This design was run with a modified .lib file in place of the original IHP SG13G2 PDK's. Gate delays, capacitances and power were changed (see the excerpt below), so these are not the results of the original IHP SG13G2. The PDK's .lef, .gds and wire RC files are unchanged.

### src/rtl/addsub_nibble_seq.sv
// Nibble-serial add/subtract sequencer: one 4-bit slice is reused once per cycle,
// least-significant nibble first, with the inter-nibble carry held in a register.
module addsub_nibble_seq #(
    parameter int WIDTH = 32
) (
    input  logic             i_clk,
    input  logic             i_reset,
    input  logic             i_valid,
    output logic             o_ready,
    input  logic [WIDTH-1:0] i_a,
    input  logic [WIDTH-1:0] i_b,
    input  logic             i_sub,
    output logic             o_valid,
    input  logic             i_ready,
    output logic [WIDTH-1:0] o_result,
    output logic             o_cout,
    output logic             o_ovf,
    output logic             o_zero,
    output logic             o_busy
);

    localparam int NIBBLES = WIDTH / 4;
    localparam int KW = (NIBBLES > 1) ? $clog2(NIBBLES) : 1;
    localparam logic [KW-1:0] LAST_K = KW'(NIBBLES - 1);

    typedef enum logic [1:0] {
        IDLE,
        RUN,
        DONE
    } state_t;

    state_t           r_state;
    state_t           w_nextState;
    logic [WIDTH-1:0] r_a;
    logic [WIDTH-1:0] r_b;
    logic             r_sub;
    logic [KW-1:0]    r_k;
    logic             r_c;
    logic [WIDTH-1:0] r_result;
    logic             r_cout;
    logic             r_ovf;
    logic             r_zero;

    logic [3:0]       w_aNib;
    logic [3:0]       w_bNib;
    logic [3:0]       w_low;
    logic             w_c3;
    logic [3:0]       w_sum;
    logic             w_cNext;
    logic             w_lastNib;

    always_ff @(posedge i_clk) begin
        if (i_reset) begin
            r_state <= IDLE;
        end else begin
            r_state <= w_nextState;
        end
    end

    always_comb begin
        w_nextState = r_state;
        o_ready     = 1'b0;
        o_valid     = 1'b0;
        o_busy      = 1'b0;
        case (r_state)
            IDLE: begin
                o_ready = 1'b1;
                if (i_valid) begin
                    w_nextState = RUN;
                end
            end
            RUN: begin
                o_busy = 1'b1;
                if (w_lastNib) begin
                    w_nextState = DONE;
                end
            end
            DONE: begin
                o_busy  = 1'b1;
                o_valid = 1'b1;
                if (i_ready) begin
                    w_nextState = IDLE;
                end
            end
            default: w_nextState = IDLE;
        endcase
    end

    // The slice is split at bit 2 so the carry into the top bit of the word
    // (needed for signed overflow) is visible during the last nibble.
    always_comb begin
        w_lastNib = (r_k == LAST_K);
        w_aNib    = r_a[{r_k, 2'b00} +: 4];
        w_bNib    = r_b[{r_k, 2'b00} +: 4] ^ {4{r_sub}};
        w_low     = {1'b0, w_aNib[2:0]} + {1'b0, w_bNib[2:0]} + {3'b000, r_c};
        w_c3      = w_low[3];
        w_sum     = {w_aNib[3] ^ w_bNib[3] ^ w_c3, w_low[2:0]};
        w_cNext   = (w_aNib[3] & w_bNib[3]) | (w_aNib[3] & w_c3) | (w_bNib[3] & w_c3);
    end

    always_ff @(posedge i_clk) begin
        if (i_reset) begin
            r_a      <= '0;
            r_b      <= '0;
            r_sub    <= 1'b0;
            r_k      <= '0;
            r_c      <= 1'b0;
            r_result <= '0;
            r_cout   <= 1'b0;
            r_ovf    <= 1'b0;
            r_zero   <= 1'b0;
        end else begin
            case (r_state)
                IDLE: begin
                    if (i_valid) begin
                        r_a      <= i_a;
                        r_b      <= i_b;
                        r_sub    <= i_sub;
                        r_k      <= '0;
                        r_c      <= i_sub;
                        r_result <= '0;
                        r_cout   <= 1'b0;
                        r_ovf    <= 1'b0;
                        r_zero   <= 1'b0;
                    end
                end
                RUN: begin
                    r_result[{r_k, 2'b00} +: 4] <= w_sum;
                    r_c                         <= w_cNext;
                    if (w_lastNib) begin
                        // Lower nibbles are already final, so zero can be judged here.
                        r_k    <= '0;
                        r_cout <= w_cNext ^ r_sub;
                        r_ovf  <= w_c3 ^ w_cNext;
                        r_zero <= ({w_sum, r_result[WIDTH-5:0]} == '0);
                    end else begin
                        r_k <= r_k + 1'b1;
                    end
                end
                default: begin
                end
            endcase
        end
    end

    assign o_result = r_result;
    assign o_cout   = r_cout;
    assign o_ovf    = r_ovf;
    assign o_zero   = r_zero;

endmodule

### config.mk
export PLATFORM = ihp-sg13g2
export DESIGN_NAME = addsub_nibble_seq
export DESIGN_NICKNAME = d
export VERILOG_FILES = /design/src/rtl/addsub_nibble_seq.sv
export SDC_FILE = /design/constraint.sdc
export NUM_CORES = 1
export LEC_CHECK = 0
export BUFFER_PORTS_ARGS = -buffer_cell sg13g2_buf_2
export CAP_MARGIN = 20
export CORE_UTILIZATION = 29
export DETAILED_ROUTE_END_ITERATION = 10
export GPL_TIMING_DRIVEN = 0
export LIB_FILES = /design/modified/sg13g2_stdcell_typ_1p20V_25C.lib
export PLACE_DENSITY = 0.54
export SLEW_MARGIN = 20
export SYNTH_ARGS = -nofsm -noshare
export SYNTH_HDL_FRONTEND = slang
export SYNTH_SLANG_ARGS = --single-unit
export TNS_END_PERCENT = 100
### constraint.sdc
create_clock -name i_clk -period 1.1 [get_ports i_clk]
set_input_delay 0.055 -clock i_clk [delete_from_list [all_inputs] [get_ports i_clk]]
set_output_delay 0.055 -clock i_clk [all_outputs]
set_load 0.005 [all_outputs]
### ihp-sg13g2_excerpts/config.mk
# Some lines of ihp-sg13g2/config.mk
# The design's config.mk overrides what is set with ?=.
export DONT_USE_CELLS += \
sg13g2_lgcp_1 \
sg13g2_sighold \
sg13g2_slgcp_1 \
sg13g2_dfrbp_2
export CORE_MARGIN ?= 17.5
export PLACE_DENSITY ?= 0.65
export MIN_ROUTING_LAYER    ?= Metal2
export MAX_ROUTING_LAYER    ?= Metal5
### ihp-sg13g2_excerpts/tech.lef
# Some lines of ihp-sg13g2/lef/sg13g2_tech.lef
LAYER Metal2
  TYPE ROUTING ;
  DIRECTION VERTICAL ;
  PITCH 0.48 ;
  WIDTH 0.20 ;
END Metal2
LAYER Metal3
  TYPE ROUTING ;
  DIRECTION HORIZONTAL ;
  PITCH 0.42 ;
  WIDTH 0.20 ;
END Metal3
LAYER Metal4
  TYPE ROUTING ;
  DIRECTION VERTICAL ;
  PITCH 0.48 ;
  WIDTH 0.20 ;
END Metal4
LAYER Metal5
  TYPE ROUTING ;
  DIRECTION HORIZONTAL ;
  PITCH 0.42 ;
  WIDTH 0.20 ;
END Metal5
# Some lines of ihp-sg13g2/lef/sg13g2_stdcell.lef
SITE CoreSite
  CLASS CORE ;
  SIZE 0.48 BY 3.78 ;
END CoreSite
### ihp-sg13g2_excerpts/setRC.tcl
# Some lines of ihp-sg13g2/setRC.tcl
# Resistance in kohm and capacitance in pF, per um of wire. Final timing uses extracted values instead.
set_layer_rc -layer Metal2 -resistance 2.53519E-03 -capacitance 1.69121E-04
set_layer_rc -layer Metal3 -resistance 1.54329E-03 -capacitance 1.82832E-04
set_layer_rc -layer Metal4 -resistance 6.31424E-04 -capacitance 1.66454E-04
set_layer_rc -layer Metal5 -resistance 6.84051E-04 -capacitance 8.57431E-05
set_wire_rc -signal -resistance 2.07259E-03 -capacitance 1.73072E-04
set_wire_rc -clock -resistance 2.48603E-03 -capacitance 1.44812E-04
### ihp-sg13g2_excerpts/modified/cells.lib
/* Modified .lib (not the original IHP SG13G2 values) */
/* Excerpt of the modified library that the flow read. It holds, for a selection of cell families,
   the type with the most total area after synthesis. Some cells of the worst setup path after
   layout are included. Some of that path's arcs have their delay table, with only the index points
   near the path's slews and loads. Where several tables fit an arc's edges, the slowest sets its
   delay; tables that set no delay on this path are left out. Further tables are examples, with
   their first few index points only. Everything else is left out. */
/* /design/modified/sg13g2_stdcell_typ_1p20V_25C.lib (modified) */
library (sg13g2_stdcell_typ_1p20V_25C) {
  delay_model : table_lookup;
  capacitive_load_unit (1,pf);
  leakage_power_unit : "1pW";
  time_unit : "1ns";
  voltage_unit : "1V";
  nom_voltage : 1.2;
  power_lut_template (POWER_7x7ds1) {
    variable_1 : input_transition_time;
    variable_2 : total_output_net_capacitance;
  }
  lu_table_template (TIMING_DELAY_7x7ds1) {
    variable_1 : input_net_transition;
    variable_2 : total_output_net_capacitance;
  }
  power_lut_template (passive_POWER_7x1ds1) {
    variable_1 : input_transition_time;
  }
  cell (sg13g2_a21o_1) {
    area : 12.7008;
    pin (X) {
      direction : "output";
      function : "((A1*A2)+B1)";
      timing () {
        related_pin : "A2";
        timing_sense : positive_unate;
        timing_type : combinational;
        when : "!B1";
        cell_fall (TIMING_DELAY_7x7ds1) {
          index_1 ("0.0186, 0.0966");
          index_2 ("0.001, 0.0234");
          values ( \
            "0.0653594, 0.107271", \
            "0.0856726, 0.128012" \
          );
        }
      }
    }
    pin (A1) {
      direction : "input";
      capacitance : 0.00225559;
    }
    pin (A2) {
      direction : "input";
      capacitance : 0.00233009;
    }
    pin (B1) {
      direction : "input";
      capacitance : 0.00218425;
    }
  }
  cell (sg13g2_a21oi_1) {
    area : 9.072;
    cell_leakage_power : 217.506;
    pin (Y) {
      direction : "output";
      function : "!((A1*A2)+B1)";
      internal_power () {
        related_pin : "B1";
        rise_power (POWER_7x7ds1) {
          index_1 ("0.0186, 0.0966");
          index_2 ("0.001, 0.0234");
          values ( \
            "0.0024914, 0.00298849", \
            "0.00242536, 0.00271201" \
          );
        }
      }
    }
    pin (A1) {
      direction : "input";
      capacitance : 0.00250155;
    }
    pin (A2) {
      direction : "input";
      capacitance : 0.00253108;
    }
    pin (B1) {
      direction : "input";
      capacitance : 0.00238898;
    }
  }
  cell (sg13g2_and2_1) {
    area : 9.072;
    cell_leakage_power : 304.118;
    pin (X) {
      direction : "output";
      function : "(A*B)";
      timing () {
        related_pin : "A";
        timing_sense : positive_unate;
        timing_type : combinational;
        cell_rise (TIMING_DELAY_7x7ds1) {
          index_1 ("0.0186, 0.0966, 0.174");
          index_2 ("0.001, 0.0234");
          values ( \
            "0.0377896, 0.0769967", \
            "0.0561377, 0.0958996", \
            "0.0681783, 0.108411" \
          );
        }
      }
    }
    pin (A) {
      direction : "input";
      capacitance : 0.00239001;
    }
    pin (B) {
      direction : "input";
      capacitance : 0.00238395;
    }
  }
  cell (sg13g2_buf_1) {
    area : 7.2576;
    cell_leakage_power : 152.237;
    pin (X) {
      direction : "output";
      function : "A";
    }
    pin (A) {
      direction : "input";
      capacitance : 0.00215022;
    }
  }
  cell (sg13g2_buf_16) {
    area : 45.36;
    pin (X) {
      direction : "output";
      function : "A";
      timing () {
        related_pin : "A";
        timing_sense : positive_unate;
        timing_type : combinational;
        cell_fall (TIMING_DELAY_7x7ds1) {
          index_1 ("0.0186, 0.0966, 0.174");
          index_2 ("0.001, 0.3744");
          values ( \
            "0.0593355, 0.121786", \
            "0.0941476, 0.157815", \
            "0.117261, 0.182848" \
          );
        }
      }
    }
    pin (A) {
      direction : "input";
      capacitance : 0.0161974;
    }
  }
  cell (sg13g2_dfrbpq_1) {
    area : 48.9888;
    cell_leakage_power : 1393.71;
    pin (Q) {
      direction : "output";
      function : "IQ";
    }
    pin (CLK) {
      direction : "input";
      capacitance : 0.00246502;
      internal_power () {
        rise_power (passive_POWER_7x1ds1) {
          index_1 ("0.0186, 0.0966, 0.174");
          values ( \
            "0.013919, 0.0134322, 0.0134655" \
          );
        }
      }
    }
    pin (D) {
      direction : "input";
      capacitance : 0.00126346;
    }
    pin (RESET_B) {
      direction : "input";
      capacitance : 0.00452713;
    }
    ff (IQ,IQN) {
      clear : "RESET_B'";
      clocked_on : "CLK";
      next_state : "D";
    }
  }
  cell (sg13g2_dfrbpq_2) {
    area : 50.8032;
    pin (Q) {
      direction : "output";
      function : "IQ";
      timing () {
        related_pin : "CLK";
        timing_sense : non_unate;
        timing_type : rising_edge;
        cell_rise (TIMING_DELAY_7x7ds1) {
          index_1 ("0.0186, 0.0966, 0.174");
          index_2 ("0.001, 0.0468");
          values ( \
            "0.132308, 0.189004", \
            "0.161972, 0.21866", \
            "0.182265, 0.23894" \
          );
        }
      }
    }
    pin (CLK) {
      direction : "input";
      capacitance : 0.00247336;
    }
    pin (D) {
      direction : "input";
      capacitance : 0.00126672;
    }
    pin (RESET_B) {
      direction : "input";
      capacitance : 0.00456634;
    }
    ff (IQ,IQN) {
      clear : "RESET_B'";
      clocked_on : "CLK";
      next_state : "D";
    }
  }
  cell (sg13g2_inv_1) {
    area : 5.4432;
    cell_leakage_power : 114.666;
    pin (Y) {
      direction : "output";
      function : "!(A)";
      timing () {
        related_pin : "A";
        timing_sense : negative_unate;
        timing_type : combinational;
        cell_rise (TIMING_DELAY_7x7ds1) {
          index_1 ("0.0186, 0.0966");
          index_2 ("0.001, 0.0234, 0.039");
          values ( \
            "0.0193308, 0.0798031, 0.120449", \
            "0.0374434, 0.119736, 0.162001" \
          );
        }
      }
    }
    pin (A) {
      direction : "input";
      capacitance : 0.00229396;
    }
  }
  cell (sg13g2_mux4_1) {
    area : 38.1024;
    cell_leakage_power : 650.965;
    pin (X) {
      direction : "output";
      function : "(A0*(!S0*!S1))+(A1*(S0*!S1))+(A2*(!S0*S1))+(A3*(S0*S1))";
      timing () {
        related_pin : "S0";
        timing_sense : negative_unate;
        timing_type : combinational;
        when : "(A2 * !A3 * S1)";
        cell_fall (TIMING_DELAY_7x7ds1) {
          index_1 ("0.0186, 0.0966");
          index_2 ("0.001, 0.0234");
          values ( \
            "0.120798, 0.170983", \
            "0.145345, 0.195443" \
          );
        }
      }
    }
    pin (A0) {
      direction : "input";
      capacitance : 0.00269893;
    }
    pin (A1) {
      direction : "input";
      capacitance : 0.00267695;
    }
    pin (A2) {
      direction : "input";
      capacitance : 0.00269762;
    }
    pin (A3) {
      direction : "input";
      capacitance : 0.00275753;
    }
    pin (S0) {
      direction : "input";
      capacitance : 0.00800132;
    }
    pin (S1) {
      direction : "input";
      capacitance : 0.00486751;
    }
  }
  cell (sg13g2_nand2_1) {
    area : 7.2576;
    cell_leakage_power : 141.367;
    pin (Y) {
      direction : "output";
      function : "!(A*B)";
      internal_power () {
        related_pin : "B";
        rise_power (POWER_7x7ds1) {
          index_1 ("0.0186, 0.0966, 0.174");
          index_2 ("0.001, 0.0234");
          values ( \
            "0.00283886, 0.00305358", \
            "0.00261685, 0.00285547", \
            "0.00278616, 0.00276572" \
          );
        }
      }
    }
    pin (A) {
      direction : "input";
      capacitance : 0.00271277;
    }
    pin (B) {
      direction : "input";
      capacitance : 0.00279943;
    }
  }
  cell (sg13g2_nand3b_1) {
    area : 12.7008;
    pin (Y) {
      direction : "output";
      function : "!(!A_N*B*C)";
      timing () {
        related_pin : "B";
        timing_sense : negative_unate;
        timing_type : combinational;
        cell_rise (TIMING_DELAY_7x7ds1) {
          index_1 ("0.0186, 0.0966, 0.174");
          index_2 ("0.001, 0.0234");
          values ( \
            "0.0250917, 0.0801909", \
            "0.049052, 0.117485", \
            "0.0621676, 0.147503" \
          );
        }
      }
    }
    pin (A_N) {
      direction : "input";
      capacitance : 0.00208921;
    }
    pin (B) {
      direction : "input";
      capacitance : 0.0027947;
    }
    pin (C) {
      direction : "input";
      capacitance : 0.00281045;
    }
  }
  cell (sg13g2_nor2_1) {
    area : 7.2576;
    cell_leakage_power : 195.699;
    pin (Y) {
      direction : "output";
      function : "!(A+B)";
    }
    pin (A) {
      direction : "input";
      capacitance : 0.00307109;
    }
    pin (B) {
      direction : "input";
      capacitance : 0.00294825;
    }
  }
  cell (sg13g2_nor2_2) {
    area : 10.8864;
    pin (Y) {
      direction : "output";
      function : "!(A+B)";
      timing () {
        related_pin : "A";
        timing_sense : negative_unate;
        timing_type : combinational;
        cell_fall (TIMING_DELAY_7x7ds1) {
          index_1 ("0.0186, 0.0966, 0.174");
          index_2 ("0.001, 0.0234");
          values ( \
            "0.0120588, 0.0259166", \
            "0.0249338, 0.0469027", \
            "0.0321753, 0.0610919" \
          );
        }
      }
    }
    pin (A) {
      direction : "input";
      capacitance : 0.00586135;
    }
    pin (B) {
      direction : "input";
      capacitance : 0.00566036;
    }
  }
  cell (sg13g2_o21ai_1) {
    area : 9.072;
    cell_leakage_power : 316.6;
    pin (Y) {
      direction : "output";
      function : "!((A1+A2)*B1)";
      timing () {
        related_pin : "A1";
        timing_sense : negative_unate;
        timing_type : combinational;
        cell_rise (TIMING_DELAY_7x7ds1) {
          index_1 ("0.0966, 0.174, 0.3294");
          index_2 ("0.001, 0.0234, 0.039");
          values ( \
            "0.0514881, 0.138257, 0.196383", \
            "0.0614974, 0.153233, 0.211571", \
            "0.0756972, 0.180641, 0.241429" \
          );
        }
      }
    }
    pin (A1) {
      direction : "input";
      capacitance : 0.00276467;
    }
    pin (A2) {
      direction : "input";
      capacitance : 0.00273929;
    }
    pin (B1) {
      direction : "input";
      capacitance : 0.0026319;
    }
  }
  cell (sg13g2_or3_1) {
    area : 12.7008;
    cell_leakage_power : 317;
    pin (X) {
      direction : "output";
      function : "(A+B+C)";
      timing () {
        related_pin : "A";
        timing_sense : positive_unate;
        timing_type : combinational;
        cell_rise (TIMING_DELAY_7x7ds1) {
          index_1 ("0.0186, 0.0966");
          index_2 ("0.001, 0.0234, 0.039");
          values ( \
            "0.0335693, 0.0687424, 0.0914716", \
            "0.0548298, 0.090208, 0.112916" \
          );
        }
      }
    }
    pin (A) {
      direction : "input";
      capacitance : 0.00262017;
    }
    pin (B) {
      direction : "input";
      capacitance : 0.00255291;
    }
    pin (C) {
      direction : "input";
      capacitance : 0.00242711;
    }
  }
  cell (sg13g2_tiehi) {
    area : 7.2576;
    cell_leakage_power : 149.811;
    pin (L_HI) {
      direction : "output";
      function : "1";
    }
  }
  cell (sg13g2_xnor2_1) {
    area : 14.5152;
    cell_leakage_power : 496.656;
    pin (Y) {
      direction : "output";
      function : "!(A^B)";
      timing () {
        related_pin : "B";
        timing_sense : positive_unate;
        timing_type : combinational;
        when : "A";
        cell_fall (TIMING_DELAY_7x7ds1) {
          index_1 ("0.0186, 0.0966");
          index_2 ("0.001, 0.0234, 0.039");
          values ( \
            "0.0474803, 0.107705, 0.149696", \
            "0.0686123, 0.13043, 0.172566" \
          );
        }
      }
    }
    pin (A) {
      direction : "input";
      capacitance : 0.00489096;
    }
    pin (B) {
      direction : "input";
      capacitance : 0.00442683;
    }
  }
}
# results with the modified .lib
## Word level (Yosys, flattened, before mapping)

Index checks and enable logic that the tools add are counted.

| storage, ports and cells | value |
|---|---|
| flip-flop bits (word level) | 106 |
| output and inout port bits | 38 |
| input port bits | 69 |

| cells by class | value |
|---|---|
| reduce and logical (&&, ||, !) cells | 8 |
| shift-type cells | 4 |
| bitwise gates (word level) | 10 |
| add/sub/neg operators | 4 |
| eq/ne operators | 6 |
| multiplexer cells | 22 |

Operator list:

| cell | count |
|---|---|
| case mux 32 bit (2 select lines) | 1 |
| variable part select 32 x 6 -> 4 bit | 2 |
| bitwise mux 32 bit | 1 |
| logical NOT 32 bit | 1 |
| two-way mux 32 bit | 1 |
| variable shift 4 x 7 -> 32 bit (first input constant) | 1 |
| variable part select 4 x 7 -> 32 bit | 1 |
| two-way mux 1 bit | 8 |
| case mux 1 bit (2 select lines) | 4 |
| negator 5 -> 7 bit | 1 |
| two-way mux 2 bit | 3 |
| two-way mux 3 bit | 2 |
| inequality test 2 bit (second input constant) | 3 |
| case mux 2 bit (3 select lines) | 1 |
| case mux 3 bit (2 select lines) | 1 |
| AND reduction 3 bit | 2 |
| adder 3 x 3 -> 4 bit | 1 |
| adder 4 x 1 -> 4 bit | 1 |
| AND reduction 2 bit | 2 |
| XOR 1 bit | 4 |
| XOR 4 bit | 1 |
| adder 3 x 1 -> 3 bit (second input constant) | 1 |
| AND 1 bit | 3 |
| equality test 3 bit (second input constant) | 1 |
| 6 further kinds | 7 |

## Longest topological paths before layout

| depth | value |
|---|---|
| depth in word-level cells | 10 |
| gate-level depth with buffers | 11 |
| gate-level depth less buffers | 8 |

## Worst setup path after synthesis

No wires, ideal clock.

| timing | value |
|---|---|
| path kind | flip-flop to flip-flop |
| start | register r_k[0] |
| end | register r_zero, in the netlist o_zero |
| required time | 1.010 ns |
| path slack | 0.007 ns |
| path buffers | 3 |
| period minus slack after synthesis | 1.093 ns |
| library setup time | 0.090 ns |
| cell stages (with the launch flop) | 12 |
| data arrival time | 1.004 ns |
| cells stage by stage | dfrbpq_1 buf_16 buf_16 mux4_1 mux2_2 nand3b_1 nand4_1 nand2b_2 and3_2 buf_8 nor4_2 a21o_1 |

| between the ends | value |
|---|---|
| longest elaborated chain between the ends | 8 |
| elaborated cells between the ends (all ways) | 13 |

RTL lines:

| item | RTL line | text |
|---|---|---|
| start, declared | 37 | `logic [KW-1:0] r_k;` |
| start signal, assigned | 137 | `r_k <= r_k + 1'b1;` |
| variable part select 32 x 6 -> 4 bit | 94 | `w_bNib = r_b[{r_k, 2'b00} +: 4] ^ {4{r_sub}};` |
| XOR 4 bit | 94 |  |
| adder 3 x 3 -> 4 bit | 95 | `w_low = {1'b0, w_aNib[2:0]} + {1'b0, w_bNib[2:0]} + {3'b000, r_c};` |
| adder 4 x 1 -> 4 bit | 95 |  |
| XOR 1 bit | 97 | `w_sum = {w_aNib[3] ^ w_bNib[3] ^ w_c3, w_low[2:0]};` |
| logical NOT 32 bit | 135 | `r_zero <= ({w_sum, r_result[WIDTH-5:0]} == '0);` |
| two-way mux 1 bit | 130 | `if (w_lastNib) begin` |
| case mux 1 bit (2 select lines) | 113 | `case (r_state)` |
| end signal, assigned | 135 |  |
| end, declared | 42 | `logic r_zero;` |

Parallel ways exist; a longest one is shown, timed or not. The select of a mux whose other input is x is not followed.
A chain may end at the register's enable or synchronous reset.

## Final worst setup path

Ends and elaborated chain as after synthesis.

## Use of the excerpt's cells after synthesis

Instances and area:

| cell | count | area (um2) |
|---|---|---|
| dfrbpq_1 | 106 | 5192.8 |
| nand2_1 | 169 | 1226.5 |
| a21oi_1 | 90 | 816.5 |
| mux4_1 | 15 | 571.5 |
| buf_1 | 32 | 232.2 |
| o21ai_1 | 23 | 208.7 |
| nor2_1 | 13 | 94.3 |
| buf_16 | 2 | 90.7 |
| xnor2_1 | 6 | 87.1 |
| a21o_1 | 6 | 76.2 |
| and2_1 | 6 | 54.4 |
| inv_1 | 9 | 49.0 |
| nand3b_1 | 3 | 38.1 |
| or3_1 | 3 | 38.1 |
| nor2_2 | 1 | 10.9 |
| tiehi | 1 | 7.3 |
| types not in the excerpt (24) | 114 | 1378.7 |
| all cells | 599 | 10173.1 |

## Worst setup path after layout, arc by arc

Loads are pin plus wire capacitance. Wire resistance can move a delay away from a plain table lookup.

| launch | value |
|---|---|
| path kind | flip-flop to flip-flop |
| clock arrival at the launching flip-flop | 0.2809 ns |

Arc by arc:

| cell | arc | edge in and out | input wire delay (ns) | slew at the input (ns) | load (pF) | cell delay (ns) |
|---|---|---|---|---|---|---|
| dfrbpq_2 | CLK to Q | rise to rise | 0.0000 | 0.0275 | 0.0170 | 0.1554 |
| buf_16 | A to X | rise to rise | 0.0001 | 0.0373 | 0.0639 | 0.0726 |
| buf_8 | A to X | rise to rise | 0.0004 | 0.0278 | 0.0468 | 0.0729 |
| mux4_1 | S0 to X | rise to fall | 0.0020 | 0.0336 | 0.0101 | 0.1458 |
| mux2_1 | A1 to X | fall to fall | 0.0002 | 0.0364 | 0.0090 | 0.0812 |
| buf_8 | A to X | fall to fall | 0.0001 | 0.0315 | 0.0386 | 0.0773 |
| nand3b_1 | B to Y | fall to rise | 0.0004 | 0.0276 | 0.0034 | 0.0339 |
| nand4_1 | D to Y | rise to fall | 0.0000 | 0.0432 | 0.0102 | 0.1417 |
| o21ai_1 | A1 to Y | fall to rise | 0.0001 | 0.1242 | 0.0113 | 0.0956 |
| nor2_2 | A to Y | rise to fall | 0.0001 | 0.0792 | 0.0167 | 0.0360 |
| xnor2_1 | B to Y | fall to fall | 0.0002 | 0.0282 | 0.0090 | 0.0716 |
| buf_8 | A to X | fall to fall | 0.0001 | 0.0467 | 0.0266 | 0.0803 |
| buf_16 | A to X | fall to fall | 0.0002 | 0.0243 | 0.0395 | 0.0681 |
| a21o_1 | A2 to X | fall to fall | 0.0006 | 0.0219 | 0.0029 | 0.0698 |

| end of the path | value |
|---|---|
| data arrival time | 1.4877 ns |
| required time | 1.2896 ns |
| path slack | -0.1980 ns |

# results with the modified .lib
==> results.yml <==
clock_tree:
  clk_latency_ns: 0.28
  htreeDepth: 4
  cts.sinks: 106
  cts_buffer_depth: 2
  cts-buffers-inserted: 17
  cts_root_buf: "buf_8"
  clk_pin_slew_worst_paths_ns: 0.03
  cts_tree: "built"
setup_path:
  worst_ep_required_time_ns: 1.29
  critPathLaunchType: "flop"
  cp.arrival_ns: 1.49
  reg2reg_depth: 13
  path_depth: 13
  critPathMaxFanout: 8
  slowest_delay_ns: 0.16
  crit_type: "flop to flop"
  path_cells: "buf_16 -> buf_8 -> mux4_1 -> mux2_1 -> buf_8 -> nand3b_1 -> nand4_1 -> o21ai_1 -> nor2_2 -> xnor2_1 -> buf_8 -> buf_16 -> a21o_1"
  crit_family: "buffers and inverters"
  cp_slowest_cell: "dfrbpq_2"
  reg2reg_from: "r_k[0]$_SDFFE_PP0P_"
  rrSetupSlack_ns: -0.20
  path_buf_inv: 5
  setup.worst_path.start: "r_k[0]$_SDFFE_PP0P_"
  end_kind: "flop"
  crit_top_cell: "buf_8"
sta:
  slew_headroom_pct: 90.7
  finalSetupViolations: 28
  fin_ws_ns: -0.198
  hold_violations: 0
  finClkSkew_ns: 0.0127
  fin_crit_sh_pct: 118
  drv_fanout: 1
  max_freq_mhz: 770
  rsz0062_at_grt: "true"
  setup_tns_ns: -3.58
  fin_crit_ns: 1.30
  worst_pin_slew_ns: 0.233
  drv_slew: 0
power_and_ir_drop:
  irDropWorstVdd_uv: 14600
  power_uw: 12800
  power_density_nw_per_um2: 867
  p_leak_uw: 3.29
floorplan:
  core-area_um2: 34600
  start_util_pct: 29.4
  die_h_um: 222
  rows: 49
  io_pins: 107
  dieWidth_um: 222
  taps: 0
  die_area_um2: 49400
synthesis:
  synth_area_um2: 10200
  ys_seq_area_share_pct: 51.0
  synth_cell_type_count: 40
  yosysTopAreaCell: "dfrbpq_1"
  synth_cells: 599
  syn_avg_cell_area_um2: 17.0
  synth_top_cell_area_share_pct: 51.0
  synth_ff_type: "dfrbpq_1"
  synth_seq_cells: 106
  yosysWarnings: 1
  synth.area.top_cells: "dfrbpq_1 (51%), nand2_1 (12%), a21oi_1 (8.0%)"
routing:
  drt_iter0_drc: 227
  wl_um: 26200
  routedWlPerCell_um: 27.2
  wl_metal2_um: 14000
  wl_metal4_um: 825
  first_pass_iters: 4
  num_vias: 5241
  ant_nets: 0
  drc: 0
  dr_wl_metal3_um: 11300
  via_per_inst: 5.46
status:
  outcome: "finished with violations"
  violations: "fanout limit, setup timing"
worst_hold_path:
  hp-start: "i_reset"
  hold_path.class: "primary input to flop"
  min_path_cells: 4
global_route:
  grt_use_total_pct: 7.07
  antenna_found_initial: 0
  grt_max_degree: 17
  grt_remaining_overflow: 0
  grt_pass1_vias: 5565
  grt_pass1_wl_um: 38800
finish:
  num_antenna_cells: 0
  area_growth_pct: 45.6
  drive_gt1_share_pct: 23.0
  fin_nets: 1025
  post_layout_nonfiller_instances: 960
place:
  dp_hpwl_um: 20100
  place_congestion: 0.497
  dp.cells: 853
  port_buffers: 105
job:
  cap_violations: 0
==> sequential cells by signal (all words and copies together) (netlist names) <==
signal    count
o_result     32
o_cout        1
o_zero        1
r_a          32
r_b          32
r_sub         1
r_state       2
r_k           3
r_c           1
o_ovf         1
==> repair_timing <==
item | 4_1_cts | 5_1_grt
setup buffers | 21 | 2
cloned | 0 | 0
hold buffers | 67 | 0
hold endpoints to repair | 68 | 0
gates resized for setup | 73 | 34
pin swaps | 27 | 9
setup endpoints to repair | 103 | 94
==> cell usage in the layout (no fill, tap or decap), types with 6 or more instances in the layout <==
cell | synthesis | routed
nand2_1 | 169 | 157
buf_2 | 10 | 131
tiehi | 1 | 106
dfrbpq_1 | 106 | 104
a21oi_1 | 90 | 82
dlygate4sd3_1 | 0 | 67
buf_1 | 32 | 54
nand3_1 | 24 | 24
buf_16 | 2 | 23
o21ai_1 | 23 | 23
buf_8 | 6 | 17
buf_4 | 2 | 16
mux4_1 | 15 | 15
nand2_2 | 0 | 12
nor2_1 | 13 | 12
nand4_1 | 12 | 12
mux2_1 | 11 | 11
a21oi_2 | 2 | 10
inv_1 | 9 | 9
nor4_1 | 8 | 8
and2_1 | 6 | 6
a21o_1 | 6 | 6
a22oi_1 | 6 | 6
xnor2_1 | 6 | 6
==> power breakdown <==
group / switching [uW] / internal, uW / total, uW
registers: 49.0 / 6810 / 6860
clock network: 1090 / 3320 / 4410
logic: 574 / 986 / 1560
total: 1710 / 11100 / 12800
==> tightest hold or removal path: cells and delay by family <==
kind                   cells  cell delay, ns
and+or+nand+nor            2            0.11
buffers and inverters      1            0.08
AOI/OAI and AO/OA          1            0.02
==> final timing paths <==
check	endpoint
max	o_zero$_SDFFE_PP0P_
min	o_ovf$_SDFFE_PP0P_
max reg2reg	o_zero$_SDFFE_PP0P_
min reg2reg	o_ovf$_SDFFE_PP0P_
==> layer usage <==
layer | vias up | share of wire (%) | global-route usage (%)
Metal1 | 2782 | - | -
Metal5 | - | 0 | 0
Metal3 | 107 | 43 | 11.0
Metal2 | 2352 | 54 | 17.5
Metal4 | 0 | 3.2 | 0.391
==> final cells by class <==
type | count | area, um^2
timing repair buffer | 238 | 3020
multi-input combinational | 429 | 4420
inverter | 11 | 67.1
clock buffer | 23 | 804
sequential | 106 | 5200
tie | 106 | 769
fill | 2115 | 19800
buffer | 47 | 532
==> metrics by stage <==
step                hold slack [ns]  cell area (um^2)  util [%]  setup WS (ns)
detailed placement            0.189             12200      35.3         -0.682
global route                0.00724             14800      42.8         -0.287
global placement              0.190             11900      34.4         -0.143
CTS                          0.0103             14600      42.3         -0.187
finish                       0.0223             14800      42.8         -0.198
floorplan                     0.129             10900         -        0.00658
==> Yosys cell counts, types with 2 or more instances <==
cell	n
a221oi_1	5
mux2_1	11
a21oi_2	2
and2_1	6
a21oi_1	90
buf_4	2
mux4_1	15
a21o_1	6
buf_8	6
nand3b_1	3
nand2b_1	3
xnor2_1	6
nand3_1	24
buf_1	32
a22oi_1	6
nor2_1	13
buf_2	10
nor3_1	6
or3_1	3
nand4_1	12
o21ai_1	23
nor4_1	8
or2_1	3
and3_1	2
xor2_1	2
buf_16	2
nor2b_1	3
nand2_1	169
inv_2	2
inv_1	9
dfrbpq_1	106
==> kinds of logic after synthesis <==
logic type	share of synthesized area, %
XOR/XNOR	1.14
AO/OA/AOI/OAI	12.5
AND/OR/NAND/NOR	21.1
multiplexers	7.78
flip-flops	51.0
buffers and inverters	6.37
other	0.0713
(Power assumes the default switching activity.)
